## config.mk

```make
export PLATFORM = ihp-sg13g2
export DESIGN_NAME = register_dumper
export DESIGN_NICKNAME = d
export VERILOG_FILES = /design/src/rtl/register_dumper_pkg.sv /design/src/rtl/register_dumper.sv
export SDC_FILE = /design/constraint.sdc
export NUM_CORES = 1
export LEC_CHECK = 0
export BUFFER_PORTS_ARGS = -buffer_cell sg13g2_buf_4
export CAP_MARGIN = 30
export CORE_MARGIN = 30
export CORE_UTILIZATION = 55
export DETAILED_ROUTE_END_ITERATION = 10
export HOLD_SLACK_MARGIN = 0.06
export PLACE_DENSITY = 0.81
export SLEW_MARGIN = 20
export SYNTH_ARGS = -nofsm -noshare
export SYNTH_HDL_FRONTEND = slang
export SYNTH_SLANG_ARGS = --single-unit
```

## constraint.sdc

```tcl
create_clock -name clk -period 1.2 [get_ports clk]
set_input_delay 0.12 -clock clk [delete_from_list [all_inputs] [get_ports clk]]
set_output_delay 0.12 -clock clk [all_outputs]
set_load 0.05 [all_outputs]
```

## src/rtl/register_dumper_pkg.sv

```systemverilog
// Shared types and constants for the register-file dump engine.
package register_dumper_pkg;

    localparam int DefaultDataBitWidth = 32;
    localparam int BytesPerWord        = DefaultDataBitWidth / 8;

    typedef enum logic [1:0] {
        ST_IDLE,
        ST_LOAD,
        ST_SEND,
        ST_DONE
    } state_t;

endpackage

```

## src/rtl/register_dumper.sv

```systemverilog
// Walks the register file's spare read port and streams every register as
// bytes, most significant byte first, over a valid/ready byte interface.
//
// state   | meaning
// --------+-----------------------------------------------------------
// ST_IDLE | waiting for start; no byte offered
// ST_LOAD | capture reg_data for the current reg_addr
// ST_SEND | offer the top byte of the shift register until accepted
// ST_DONE | one-cycle done pulse, then back to idle
module register_dumper
    import register_dumper_pkg::*;
#(
    parameter int AddressBitWidth = 5,
    parameter int DataBitWidth    = 32
) (
    input  logic                       clk,
    input  logic                       rst_n,
    input  logic                       start,
    output logic                       busy,
    output logic                       done,
    output logic [AddressBitWidth-1:0] reg_addr,
    input  logic [DataBitWidth-1:0]    reg_data,
    output logic [7:0]                 byte_data,
    output logic                       byte_valid,
    input  logic                       byte_ready
);

    localparam int WordBytes = DataBitWidth / 8;
    localparam int IdxWidth  = (WordBytes > 1) ? $clog2(WordBytes) : 1;

    localparam logic [IdxWidth-1:0]        LastIdx  = IdxWidth'(WordBytes - 1);
    localparam logic [AddressBitWidth-1:0] LastAddr = '1;

    if (DataBitWidth % 8 != 0) begin : g_width_check
        $error("register_dumper: DataBitWidth must be a multiple of 8");
    end

    state_t                  state;
    logic [DataBitWidth-1:0] shift_reg;
    logic [IdxWidth-1:0]     byte_idx;

    // The outgoing byte is always the top of the shift register, so it
    // stays stable for as long as the sink stalls.
    assign byte_data = shift_reg[DataBitWidth-1 -: 8];

    always_ff @(posedge clk) begin
        if (!rst_n) begin
            state      <= ST_IDLE;
            busy       <= 1'b0;
            done       <= 1'b0;
            reg_addr   <= '0;
            byte_valid <= 1'b0;
            shift_reg  <= '0;
            byte_idx   <= '0;
        end else begin
            done <= 1'b0;
            case (state)
                ST_IDLE: begin
                    if (start) begin
                        reg_addr <= '0;
                        busy     <= 1'b1;
                        state    <= ST_LOAD;
                    end
                end
                ST_LOAD: begin
                    shift_reg  <= reg_data;
                    byte_idx   <= '0;
                    byte_valid <= 1'b1;
                    state      <= ST_SEND;
                end
                ST_SEND: begin
                    if (byte_ready) begin
                        if (byte_idx != LastIdx) begin
                            shift_reg <= shift_reg << 8;
                            byte_idx  <= byte_idx + IdxWidth'(1);
                        end else begin
                            byte_valid <= 1'b0;
                            if (reg_addr != LastAddr) begin
                                reg_addr <= reg_addr + AddressBitWidth'(1);
                                state    <= ST_LOAD;
                            end else begin
                                done  <= 1'b1;
                                state <= ST_DONE;
                            end
                        end
                    end
                end
                ST_DONE: begin
                    busy  <= 1'b0;
                    state <= ST_IDLE;
                end
                default: begin
                    state <= ST_IDLE;
                end
            endcase
        end
    end

endmodule

```

Word level (Yosys, flattened, before mapping)

Index checks and enable logic that the tools add are counted.
W data, S select, Z words.

Bits in registers: 44
Input bits: 36
Output and inout port bits: 16
Word-level logic and storage cells: 54

Add/subtract/negate cells: 2
Equality and inequality tests: 10
Multiplexer cells: 22
Bitwise operators: 3
Reduce and logical (&&, ||, !) cells: 10

Operator list:

| kind                  | number |
|---|---|
| $mux W32              | 2 |
| $pmux W32 S2          | 1 |
| $mux W5               | 4 |
| $mux W2               | 6 |
| $ne A2 B2 Y1 const B  | 6 |
| $pmux W5 S2           | 1 |
| $reduce_and A3 Y1     | 3 |
| $pmux W2 S4           | 1 |
| $reduce_bool A2 Y1    | 3 |
| $add A5 B1 Y5 const B | 1 |
| $ne A5 B5 Y1 const B  | 1 |
| $reduce_and A5 Y1     | 1 |
| $eq A2 B2 Y1 const B  | 2 |
| $mux W1               | 4 |
| $pmux W1 S2           | 2 |
| $pmux W2 S2           | 1 |
| $reduce_or A4 Y1      | 1 |
| $not A1 Y1            | 3 |
| $add A2 B1 Y2 const B | 1 |
| $eq A2 B1 Y1 const B  | 1 |
| $logic_not A2 Y1      | 1 |
| $reduce_and A2 Y1     | 1 |

Depth between registers and ports, before layout

Gate-level depths: netlist of run 1.

Word-level depth: 5
Mapped depth: 8
Mapped depth without buffers: 4

Worst setup path after synthesis of run 1

OpenSTA, ideal clock, no wires.

Path type: register to register
From: register reg_addr[0]
To: register reg_addr[4]
Setup time: 0.130 ns
Data arrival time: 0.877 ns
Data required time: 1.070 ns
Slack: 0.193 ns
Stages on the path, launching flop included: 5
Path buffers: 0
Period minus slack after synthesis: 1.007 ns
Cell sequence: dfrbpq_1 nand3_1 nor4_1 nor2_1 nor3_1

Word-level cells in the longest chain between the ends: 5
Elaborated cells between the ends (all ways): 8
Classes of those cells: add/sub: 1; eq/ne: 2; mux: 4; reduce/logical: 1

RTL lines:

| element                | RTL line              | text |
|---|---|---|
| start, declared        | register_dumper.sv:21 | `output logic [AddressBitWidth-1:0] reg_addr,` |
| start signal, assigned | register_dumper.sv:79 | `reg_addr <= reg_addr + AddressBitWidth'(1);` |
| $add A5 B1 Y5          | register_dumper.sv:79 |  |
| $mux W5                | register_dumper.sv:78 | `if (reg_addr != LastAddr) begin` |
| $mux W5                | register_dumper.sv:73 | `if (byte_idx != LastIdx) begin` |
| $mux W5                | register_dumper.sv:72 | `if (byte_ready) begin` |
| $pmux W5 S2            | register_dumper.sv:57 | `case (state)` |

Parallel ways exist; a longest one is shown, timed or not. The select of a mux whose other input is x is not followed.
A chain may end at the register's enable or synchronous reset.

Worst setup path after layout of run 1

From: register state[1]
To: register shift_reg[23]

Word-level cells in the longest chain between the ends: 3
Elaborated cells between the ends (all ways): 7
Classes of those cells: eq/ne: 4; mux: 1; reduce/logical: 2

RTL lines:

| element                                                             | RTL line              | text |
|---|---|---|
| start, declared                                                     | register_dumper.sv:38 | `state_t state;` |
| start signal, assigned                                              | register_dumper.sv:48 | `state <= ST_IDLE;` |
| start signal, assigned                                              | register_dumper.sv:62 | `state <= ST_LOAD;` |
| start signal, assigned                                              | register_dumper.sv:69 | `state <= ST_SEND;` |
| $eq A2 B2 Y1 or $eq A2 B1 Y1 (tied branches)                        | register_dumper.sv:57 |  |
| $ne A2 B2 Y1 (no source line) or $reduce_bool A2 Y1 (tied branches) | n/a                   |  |
| $reduce_and A3 Y1 (no source line)                                  | n/a                   |  |
| end signal, assigned                                                | register_dumper.sv:66 | `shift_reg <= reg_data;` |
| end signal, assigned                                                | register_dumper.sv:74 | `shift_reg <= shift_reg << 8;` |
| end, declared                                                       | register_dumper.sv:39 | `logic [DataBitWidth-1:0] shift_reg;` |

Parallel ways exist; a longest one is shown, timed or not.

==> results of run 1 <==
## critical path: cells and delay by family, from the launching register on
kind                   cells  cell delay, ps
buffers and inverters      2             300
AND/OR/NAND/NOR            3             290
flip-flops                 1             250
AO/OA/AOI/OAI              1             150
## final timing paths
| kind | end | slack (ps) |
|---|---|---|
| max reg2reg | shift_reg[23] | 90 |
| min | shift_reg[5] | 70 |
| min reg2reg | shift_reg[19] | 320 |
| max | shift_reg[23] | 90 |
## cells by family after synthesis
| group | synth area share |
|---|---|
| AOI/OAI and AO/OA | 0.0374 |
| other | 0.00174 |
| and+or+nand+nor | 0.266 |
| DFF | 0.516 |
| buffers and inverters | 0.0704 |
| muxes | 0.109 |
## repair_timing
action / in CTS / in global routing
hold buffers: 1 / 1
hold endpoints to repair: 1 / 1
gates resized for setup: 0 / 0
## per-layer routing
metal,vias to the layer above,GRT usage,wire (um),share of wire
Metal1,1022,-,-,-
Metal5,-,0,0,0
Metal2,718,0.121,4080,0.54
Metal4,0,0,56,0.0074
Metal3,12,0.0785,3380,0.45
## power groups by stage
| stage | clock network (uW) | logic, uW | registers [uW] |
|---|---|---|---|
| 4_1_cts | 626 | 464 | 2170 |
| 3_3_place_gp | 0 | 451 | 2190 |
| 2_1_floorplan | 0 | 333 | 2190 |
| 3_5_place_dp | 0 | 461 | 2190 |
| 5_1_grt | 678 | 509 | 2170 |
| 6_report | 610 | 463 | 2160 |
## cell type report
| type | instances | area [sq um] |
|---|---|---|
| sequential | 44 | 2160 |
| fill | 323 | 1900 |
| multi-input combinational | 172 | 1720 |
| timing repair buffer | 77 | 951 |
| tie | 44 | 319 |
| clock buffer | 9 | 131 |
| inverter | 5 | 27.2 |
| clock inverter | 4 | 21.8 |
## layout by cell type, fill, tap and decap left out
cell type / n
nand2_1: 5
nor4_1: 6
a21o_1: 1
a21oi_1: 8
nor2b_1: 24
and3_1: 1
nor2_1: 49
a21oi_2: 1
dfrbpq_1: 44
or2_1: 1
o21ai_1: 5
nand2b_1: 5
buf_4: 60
dlygate4sd3_1: 2
nand3b_1: 1
buf_2: 2
nand4_1: 1
buf_1: 22
a22oi_1: 1
and2_1: 4
nand3_1: 1
mux2_1: 25
tiehi: 44
nor3_1: 33
inv_1: 9
## stage by stage
step / instance area, sq um / hold WS, ps / setup slack (ps) / std cells
after floorplan: 4490 / 206 / 193 / 289
after global placement: 5140 / 291 / 146 / 340
after detailed placement: 5140 / 295 / 113 / 340
after CTS: 5310 / 64.9 / 93.7 / 354
after global routing: 5330 / 62.4 / 4.66 / 355
final: 5330 / 73.6 / 85.3 / 355
==> impl_results.md, run 1 <==
* DR vias/cell at 4.94
* Synth top cells by count: nor2_1 (49), dfrbpq_1 (44), nor3_1 (33)
* CTS Buf Count at 9
* Max VDD drop at 5.49 mV
* Worst EP arrival at approximately 1200 ps
* Top-count cell post-synth: nor2_1
* Period utilization at 0.929
* Crit path launch: state[1]
* Post-synth top area share at 0.516
* Die Area at about 22000 sq um
* Pint at around 2600 uW
* RSZ-0062 raised after global routing: no
* Final setup viols at 0
* Post-Syn Area per Cell at ~17 sq um
* DRC viols at 0
* Synth Cell Area at 4180 sq um
* CP Capture Type: flip-flop
* Worst path required time at 1290 ps
* Pwr Total at 3240 uW
* Core box area at 7220 sq um
* Cells after Synth at 246
* Static leakage at between 0.15 and 0.2 uW
* Gr usage total at 0.0487
* Starting density of the core at 0.578
* Max Fclk at approximately 900 MHz
* Ant. Diodes at 0
* Largest register FFs at 32
* Nets at 389
* Crit path kind: reg -> reg
* Clock tree buffer depth at 2
* Top FF cell, synth: dfrbpq_1
* H-Tree Depth at 3
* Synthesized flop and latch total at 44
* Status: complete, no violations
* Iteration-0 DRC Markers at 101
* Ratio of cells with drive above 1 in the final layout at 0.177
* Setup TNS at 0 ps
* CP Max Fanout at 8
* Die Span Y at 147 um
* Root Buffer: buf_4
* Final WL at 7520 um
* Chip width at 147 um
* Gp weighted congestion at slightly above 0.5
* Max-cap violations at 0
* Placement Rows at 22
* WL per Instance at 21.2 um
* Reg-to-Reg Start: state[1]
* Library cells used by synthesis at 24
* CP max-delay cell: dfrbpq_1
* Switch share at 0.182
* Worst Hold Depth at 3
* TritonRoute pass-1 iters at 4
* Vias at around 1800
* Ys Warns at 1
* Clock power frac at 0.188
* I/O pins at 52
* Initial antenna violation count at 0
* IO buf count at 51
* Slew @ Worst Pin at 222 ps
* Sequential Power Share at 0.669
* Fin. Hold Viols at 0
* Slew margin rel. at 0.912
* Slew Limit Fails at 0
* Reg2Reg Depth at 6
* Top post-synthesis cells by area: dfrbpq_1 (52%), mux2_1 (11%), nor2_1 (8.5%), nor3_1 (7.2%), nor2b_1 (5.2%)
* CTS tree: done
* Layout Area Growth over Synthesis at 27.5%
* Pin count of the biggest net entering global routing at 9
* Final core utilization at 0.737
* Clock latency at the later pin of the worst-skew pair at 230 ps
* Global-route wire length before repair at about 12000 um
* Routed Antenna Nets at 0
* Placed wire-length estimate at 6160 um
* Clock Skews at 3.56 ps
* Cell area power density at 608 nW/um^2
* Element type at the critical path start: flip-flop
* Min Tclk post-route at 1110 ps
* CTS Sinks at 44
* Max-fanout violation count at 0
* Worst hold start: reg_data[5]
* NetSw at slightly below 600 uW
* Post-synthesis sequential area ratio at 0.516
* Critical path, cell by cell: nand3b_1, o21ai_1, buf_2, buf_1, nor2_1, nor3_1
* Slowest Stage Delay on Critical Path at approximately 250 ps
* Synth area leader: dfrbpq_1
* Vias in the first global route at 1927
* Worst-path clk slew at 50 ps
* Tap cells at 0
* Grt total ovfl at 0
* Setup repair bufs after CTS at 0
* Gate power share at 0.143
* Min-delay worst type: in -> reg
Power figures use the tool's default switching activity.
==> run 2, diff against run 1 <==
--- a/config.mk
+++ b/config.mk
@@ -5,6 +5,7 @@
 export SDC_FILE = /design/constraint.sdc
 export NUM_CORES = 1
 export LEC_CHECK = 0
+export ABC_AREA = 1
 export BUFFER_PORTS_ARGS = -buffer_cell sg13g2_buf_4
 export CAP_MARGIN = 30
 export CORE_MARGIN = 30
==> run 2 against run 1 <==
Compared with the run above: setup slack gained 16 ps; synthesized cell count grew 3.3%; flip-flop and latch count is the same; first-iteration DRC count shrank 0.99%; power is essentially flat; clock-buffer cell count is the same; wire length grew 2.0%; largest cell class unchanged; highest routed layer unchanged; sequential power is essentially flat; cell count grew 2.8%; critical endpoint is now shift_reg[13]; combinational power grew 1%; die area grew 0.92%; utilization shrank 2.8 points; largest power group unchanged.
==> impl_results.md, run 2 <==
* Initial antenna violation count at 0 (unchanged)
* Reg-to-Reg Start: state[1]
* Slew @ Worst Pin at 195 ps (-26.6 ps)
* Vias in the first global route at 1870 (-3.0%)
* Fin. Hold Viols at 0 (unchanged)
* Core box area at 7600 sq um (+5.1%)
* Period utilization at 0.915 (-0.0136)
* Status: complete, no violations
* Slew margin rel. at 0.922 (+0.0106)
* Setup WS pre-CTS at 81.7 ps (-31.3 ps)
* Die Area at 21900 sq um (+0.92%)
* Worst-path clk slew at 50 ps (about the same)
* Vias at 1835 (+4.7%)
* Pin count of the biggest net entering global routing at 9 (unchanged)
* Final setup viols at 0 (unchanged)
* Element type at the critical path start: flip-flop
* Top FF cell, synth: dfrbpq_1
* Placed Instance Area at 5200 sq um (+1.2%)
* Tap cells at 0 (unchanged)
* DRC viols at 0 (unchanged)
* Starting density of the core at 0.559 (-0.0196)
* Pwr Total at 3240 uW (about the same)
* Clock Skews at 4.72 ps (+1.16 ps)
* Ys Warns at 1 (unchanged)
* Clock tree buffer depth at 2 (unchanged)
* Max-fanout violation count at 0 (unchanged)
* Die Span Y at 148 um (+0.46%)
* Synth area leader: dfrbpq_1
* Final WL at 7670 um (+2.0%)
* TritonRoute pass-1 iters at 4 (unchanged)
* Gp weighted congestion at 0.512 (+0.18%)
* CTS tree: done
* Compound-cell area share of the yosys netlist at 0.248 (+0.211)
* Synth top cells by count: dfrbpq_1 (44), a21oi_1 (41), o21ai_1 (35)
* WL per Instance at 21.0 um (-0.83%)
* Iteration-0 DRC Markers at 100 (-0.99%)
* Clock latency at the later pin of the worst-skew pair at 220 ps (about the same)
* Routed Antenna Nets at 0 (unchanged)
* Ratio of cells with drive above 1 in the final layout at 0.288 (+0.110)
* Max VDD drop at 4.48 mV (-18%)
* IO buf count at 51 (unchanged)
* Min-delay worst type: in -> reg
* Crit path launch: state[1]
* Library cells used by synthesis at 21 (-13%)
* Post-synthesis simple-gate area fraction at 0.132 (-0.134)
* Chip width at 148 um (+0.46%)
* Cell area power density at 601 nW/um^2 (-1.2%)
* Placement Rows at 23 (+4.5%)
* Grt total ovfl at 0 (unchanged)
* Mux cell area share after synthesis at 0 (-0.109)
* DR vias/cell at 5.03 (+1.9%)
* Worst EP arrival at 1200 ps (about the same)
* Top-count cell post-synth: dfrbpq_1
* Layout Area Growth over Synthesis at 27.0%
* Static leakage at 0.174 uW (+13%)
* Fillers at 368 (+14%)
* Post-Syn Area per Cell at 16.7 sq um (-1.6%)
* CTS Buf Count at 9 (unchanged)
* Worst hold start: reg_data[7]
* Post-synth top area share at 0.508 (-0.00795)
* CP Capture Type: flip-flop
* Root Buffer: buf_4
* Min Tclk post-route at 1100 ps (-16.3 ps)
* Global-route wire length before repair at 11800 um (-0.61%)
* Post-synthesis sequential area ratio at 0.508 (-0.00795)
* Placed wire-length estimate at 6390 um (+3.8%)
* Final instance area at 5390 sq um (+1.2%)
* Synth Cell Area at 4240 sq um (+1.6%)
* Slew Limit Fails at 0 (unchanged)
* Synthesized flop and latch total at 44 (unchanged)
* Combinational family with the most area after synthesis: compound AO/OA/AOI/OAI gates
* CTS Sinks at 44 (unchanged)
* Worst path required time at 1300 ps (about the same)
* Commonest non-fill, non-tap cell in the layout: buf_4
* Ant. Diodes at 0 (unchanged)
* Max Fclk at 910 MHz (+1.5%)
* Largest register FFs at 32 (unchanged)
* Most frequent cells in the layout: buf_4 (62), tiehi (44), dfrbpq_1 (43)
* CP Max Fanout at 8 (unchanged)
* Worst Slack Setup Final at 102 ps (+16.3 ps)
* Max-cap violations at 0 (unchanged)
* Xor/xnor share of the synthesized area at 0 (unchanged)
* Crit path kind: reg -> reg
* Gr usage total at 0.0487 (about the same)
* Setup TNS at 0 ps (unchanged)
* RSZ-0062 raised after global routing: no
* Cells after Synth at 254 (+3.3%)
* I/O pins at 52 (unchanged)
* Top post-synthesis cells by area: dfrbpq_1 (51%), a21oi_1 (8.8%), a21oi_2 (8.6%), o21ai_1 (7.5%), nor2b_1 (4.3%)
* H-Tree Depth at 3 (unchanged)
* Nets at 399 (+2.6%)
[run 2: worst paths after layout]
kind                         to  slack, ps  depth (start not counted)
setup / recovery  shift_reg[13]        100                          8
hold / removal     shift_reg[7]         90                          3
setup reg to reg  shift_reg[13]        100                          8
hold reg to reg     byte_idx[1]        290                          2
[run 2: final cells by class]
cell class              count  area, sq um  area share
multi-input cells         166         1610       0.299
tie cells                  44          319      0.0593
clock buffers               9          131      0.0243
flip-flops and latches     44         2160       0.400
clock inverters             4         21.8     0.00404
inverters                  20          118      0.0219
repair buffers             78         1030       0.191
[run 2: where the power goes]
group          switching (uW)  total (uW)  internal [uW]
clock network             316         602            285
logic                     257         469            212
registers                36.9        2170           2130
total                     610        3240           2630
[run 2: what timing repair did]
action / 4_1_cts / 5_1_grt
endpoints found under the setup margin: 0 / 23
resized for setup: 0 / 2
hold endpoints to repair: 1 / 0
hold buffers: 1 / 0
setup buffers: 0 / 1
[run 2: logic make-up after synthesis]
family          Yosys count
compound gates          101
other cells               1
simple gates             65
buf+inv                  43
flops                    44
[run 2: worst max-delay path: stages (launching register included)]
cell      delay [ps]
dfrbpq_2         220
inv_2             40
nor2_2           100
nand3_1          150
nand2_2          100
buf_4            130
buf_8             90
o21ai_1           70
a21oi_2           60
[run 2: per-layer routing]
metal | wire [um] | share of wire | vias up | track usage
Metal1 | - | - | 1056 | -
Metal5 | 0 | 0 | - | 0
Metal2 | 4410 | 0.58 | 748 | 0.130
Metal4 | 145 | 0.019 | 0 | 0
Metal3 | 3110 | 0.41 | 31 | 0.0712
[run 2: per-stage QoR]
step                std cells   util  hold WS (ps)
floorplan                 297      -           257
global placement          350  0.685           275
detailed placement        350  0.685           276
CTS                       364  0.707          82.5
global route              365  0.709          89.5
finish                    365  0.709          92.0
==> run 3, diff against run 2 <==
--- a/config.mk
+++ b/config.mk
@@ -13,6 +13,7 @@
 export DETAILED_ROUTE_END_ITERATION = 10
 export HOLD_SLACK_MARGIN = 0.06
 export PLACE_DENSITY = 0.81
+export RECOVER_POWER = 25
 export SLEW_MARGIN = 20
 export SYNTH_ARGS = -nofsm -noshare
 export SYNTH_HDL_FRONTEND = slang
==> run 3 against run 2 <==
Compared with the run above: sequential share of layout area rose by 0.77 points; wire length is 0.14% lower; sequential power barely moved; clock power about the same; clock skew hardly changed; fmax is essentially flat; cell count is the same; clock-buffer cell count did not move; die area did not move; critical path type unchanged; largest power group unchanged.
==> impl_results.md, run 3 (synthesized netlist as in run 2, its figures left out) <==
* Vias in the first global route at 1870 (unchanged)
* Iteration-0 DRC Markers at 116 (+16%)
* Slowest Stage Delay on Critical Path at 220 ps (about the same)
* DR vias/cell at 5.00 (-0.54%)
* Layout Area Growth over Synthesis at 24.6%
* Slew Limit Fails at 0 (unchanged)
* CP Max Fanout at 8 (unchanged)
* Ant. Diodes at 0 (unchanged)
* Placement Rows at 23 (unchanged)
* Metal2 wire length at 4440 um (+0.61%)
* R2R setup slack at 100 ps (about the same)
* Clock Skews at 4.74 ps (+0.0180 ps)
* Final WL at 7660 um (-0.14%)
* Crit path kind: reg -> reg
* Min-delay worst type: in -> reg
* Hold slack at 92.6 ps (+0.625 ps)
* CP Capture Type: flip-flop
* Max VDD drop at 4.49 mV (+0.20%)
* DRC viols at 0 (unchanged)
* WHS Endpoint: shift_reg[7]
* Max-fanout violation count at 0 (unchanged)
* Period utilization at 0.916 (about the same)
* Worst path required time at 1300 ps (about the same)
* H-Tree Depth at 3 (unchanged)
* Reg-to-Reg Start: state[1]
* Buffers and inverters on the worst path at 3 (unchanged)
* Nets at 399 (unchanged)
* Routed Antenna Nets at 0 (unchanged)
* Worst hold start: reg_data[7]
* Worst-path clk slew at 50 ps (about the same)
* DR WL Metal4 at 123 um (-15%)
* Reg2reg end: shift_reg[13]
* Tap cells at 0 (unchanged)
* Vias at 1825 (-0.54%)
* Worst EP arrival at 1200 ps (about the same)
* Ratio of cells with drive above 1 in the final layout at 0.249 (-0.0384)
* TritonRoute pass-1 iters at 4 (unchanged)
* Critical path, cell by cell: inv_2, nor2_2, nand3_1, nand2_2, buf_4, buf_8, o21ai_1, a21oi_2
* Die Area at 21900 sq um (unchanged)
* Status: complete, no violations
* Grt total ovfl at 0 (unchanged)
* WL per Instance at 21.0 um (-0.14%)
* Commonest non-fill, non-tap cell in the layout: buf_4
* Metal3 wire len at 3100 um (-0.58%)
* Final core utilization at 0.696 (-0.0134)
* Cell area power density at 609 nW/um^2 (+1.3%)
* Max-cap violations at 0 (unchanged)
* Slew @ Worst Pin at 250 ps (+55.4 ps)
* Top Family by Delay on Critical Path: simple AND/OR/NAND/NOR gates
* Slew margin rel. at 0.900 (-0.0221)
* Core box area at 7600 sq um (unchanged)
* Clock latency at the later pin of the worst-skew pair at 220 ps (about the same)
* Gp weighted congestion at 0.512 (unchanged)
* Element type at the critical path start: flip-flop
* Max Fclk at 910 MHz (about the same)
* Largest register FFs at 32 (unchanged)
* CTS Sinks at 44 (unchanged)
* Gr usage total at 0.0487 (unchanged)
* Global-route wire length before repair at 11800 um (unchanged)
* Root Buffer: buf_4
* Clock tree buffer depth at 2 (unchanged)
* Min Tclk post-route at 1100 ps (+0.197 ps)
* Setup TNS at 0 ps (unchanged)
* Pin count of the biggest net entering global routing at 9 (unchanged)
* CP max-delay cell: dfrbpq_2
* Final setup viols at 0 (unchanged)
* CTS Buf Count at 9 (unchanged)
* Reg2Reg Depth at 8 (unchanged)
* Static leakage at 0.176 uW (+1.3%)
* Worst Hold Depth at 3 (unchanged)
* IO buf count at 51 (unchanged)
* I/O pins at 52 (unchanged)
* Placed wire-length estimate at 6390 um (unchanged)
* Chip width at 148 um (unchanged)
* Die Span Y at 148 um (unchanged)
* Most frequent cells in the layout: buf_4 (48), tiehi (44), dfrbpq_1 (43)
* Fillers at 377 (+2.4%)
* Starting density of the core at 0.559 (unchanged)
* Initial antenna violation count at 0 (unchanged)
* CTS tree: done
* Fin. Hold Viols at 0 (unchanged)
* RSZ-0062 raised after global routing: no
==> run 3: where the power goes <==
part	total [uW]	internal, uW	switching, uW
clock network	604	286	319
registers	2160	2130	35.2
logic	450	193	257
==> run 3: cell type report <==
| type | count | area [sq um] | area share |
|---|---|---|---|
| sequential | 44 | 2160 | 0.408 |
| multi-input combinational | 166 | 1610 | 0.305 |
| timing repair buffer | 78 | 927 | 0.175 |
| tie | 44 | 319 | 0.0604 |
| clock buffer | 9 | 131 | 0.0247 |
| inverter | 20 | 118 | 0.0223 |
| clock inverter | 4 | 21.8 | 0.00412 |
==> run 3: tightest hold or removal path, cell delays in order <==
cell     delay [ps]
buf_4            60
o21ai_1          80
a21oi_1          30
==> run 3: timing repair <==
item,CTS,global route
endpoints found under the hold margin,1,0
gates resized for setup,0,2
setup buffers,0,1
setup endpoints to repair,0,23
hold buffers,1,0
==> run 3: worst max path at each step <==
stage	end	slack (ps)	depth (start not counted)	from
3_3_place_gp	shift_reg[13]	90	8	state[1]
3_5_place_dp	shift_reg[6]	80	7	state[1]
5_1_grt	shift_reg[14]	0.4	7	state[0]
6_report	shift_reg[13]	100	8	state[1]
4_1_cts	shift_reg[0]	30	7	state[1]
2_1_floorplan	reg_addr[0]	150	6	reg_addr[0]
==> run 3: stage by stage <==
stage | total power, uW | instances | setup WS, ps | cell area (sq um)
floorplan | 2530 | 297 | 148 | 4550
CTS | 3260 | 364 | 34.3 | 5370
detailed placement | 2660 | 350 | 81.7 | 5200
global placement | 2640 | 350 | 88.6 | 5200
global route | 3330 | 365 | 0.434 | 5290
finish | 3220 | 365 | 101 | 5290
==> run 3: layer usage <==
| metal | vias up | track usage | share of wire |
|---|---|---|---|
| Metal5 | - | 0 | 0 |
| Metal4 | 0 | 0 | 0.016 |
| Metal3 | 26 | 0.0712 | 0.40 |
| Metal2 | 742 | 0.130 | 0.58 |
| Metal1 | 1057 | - | - |
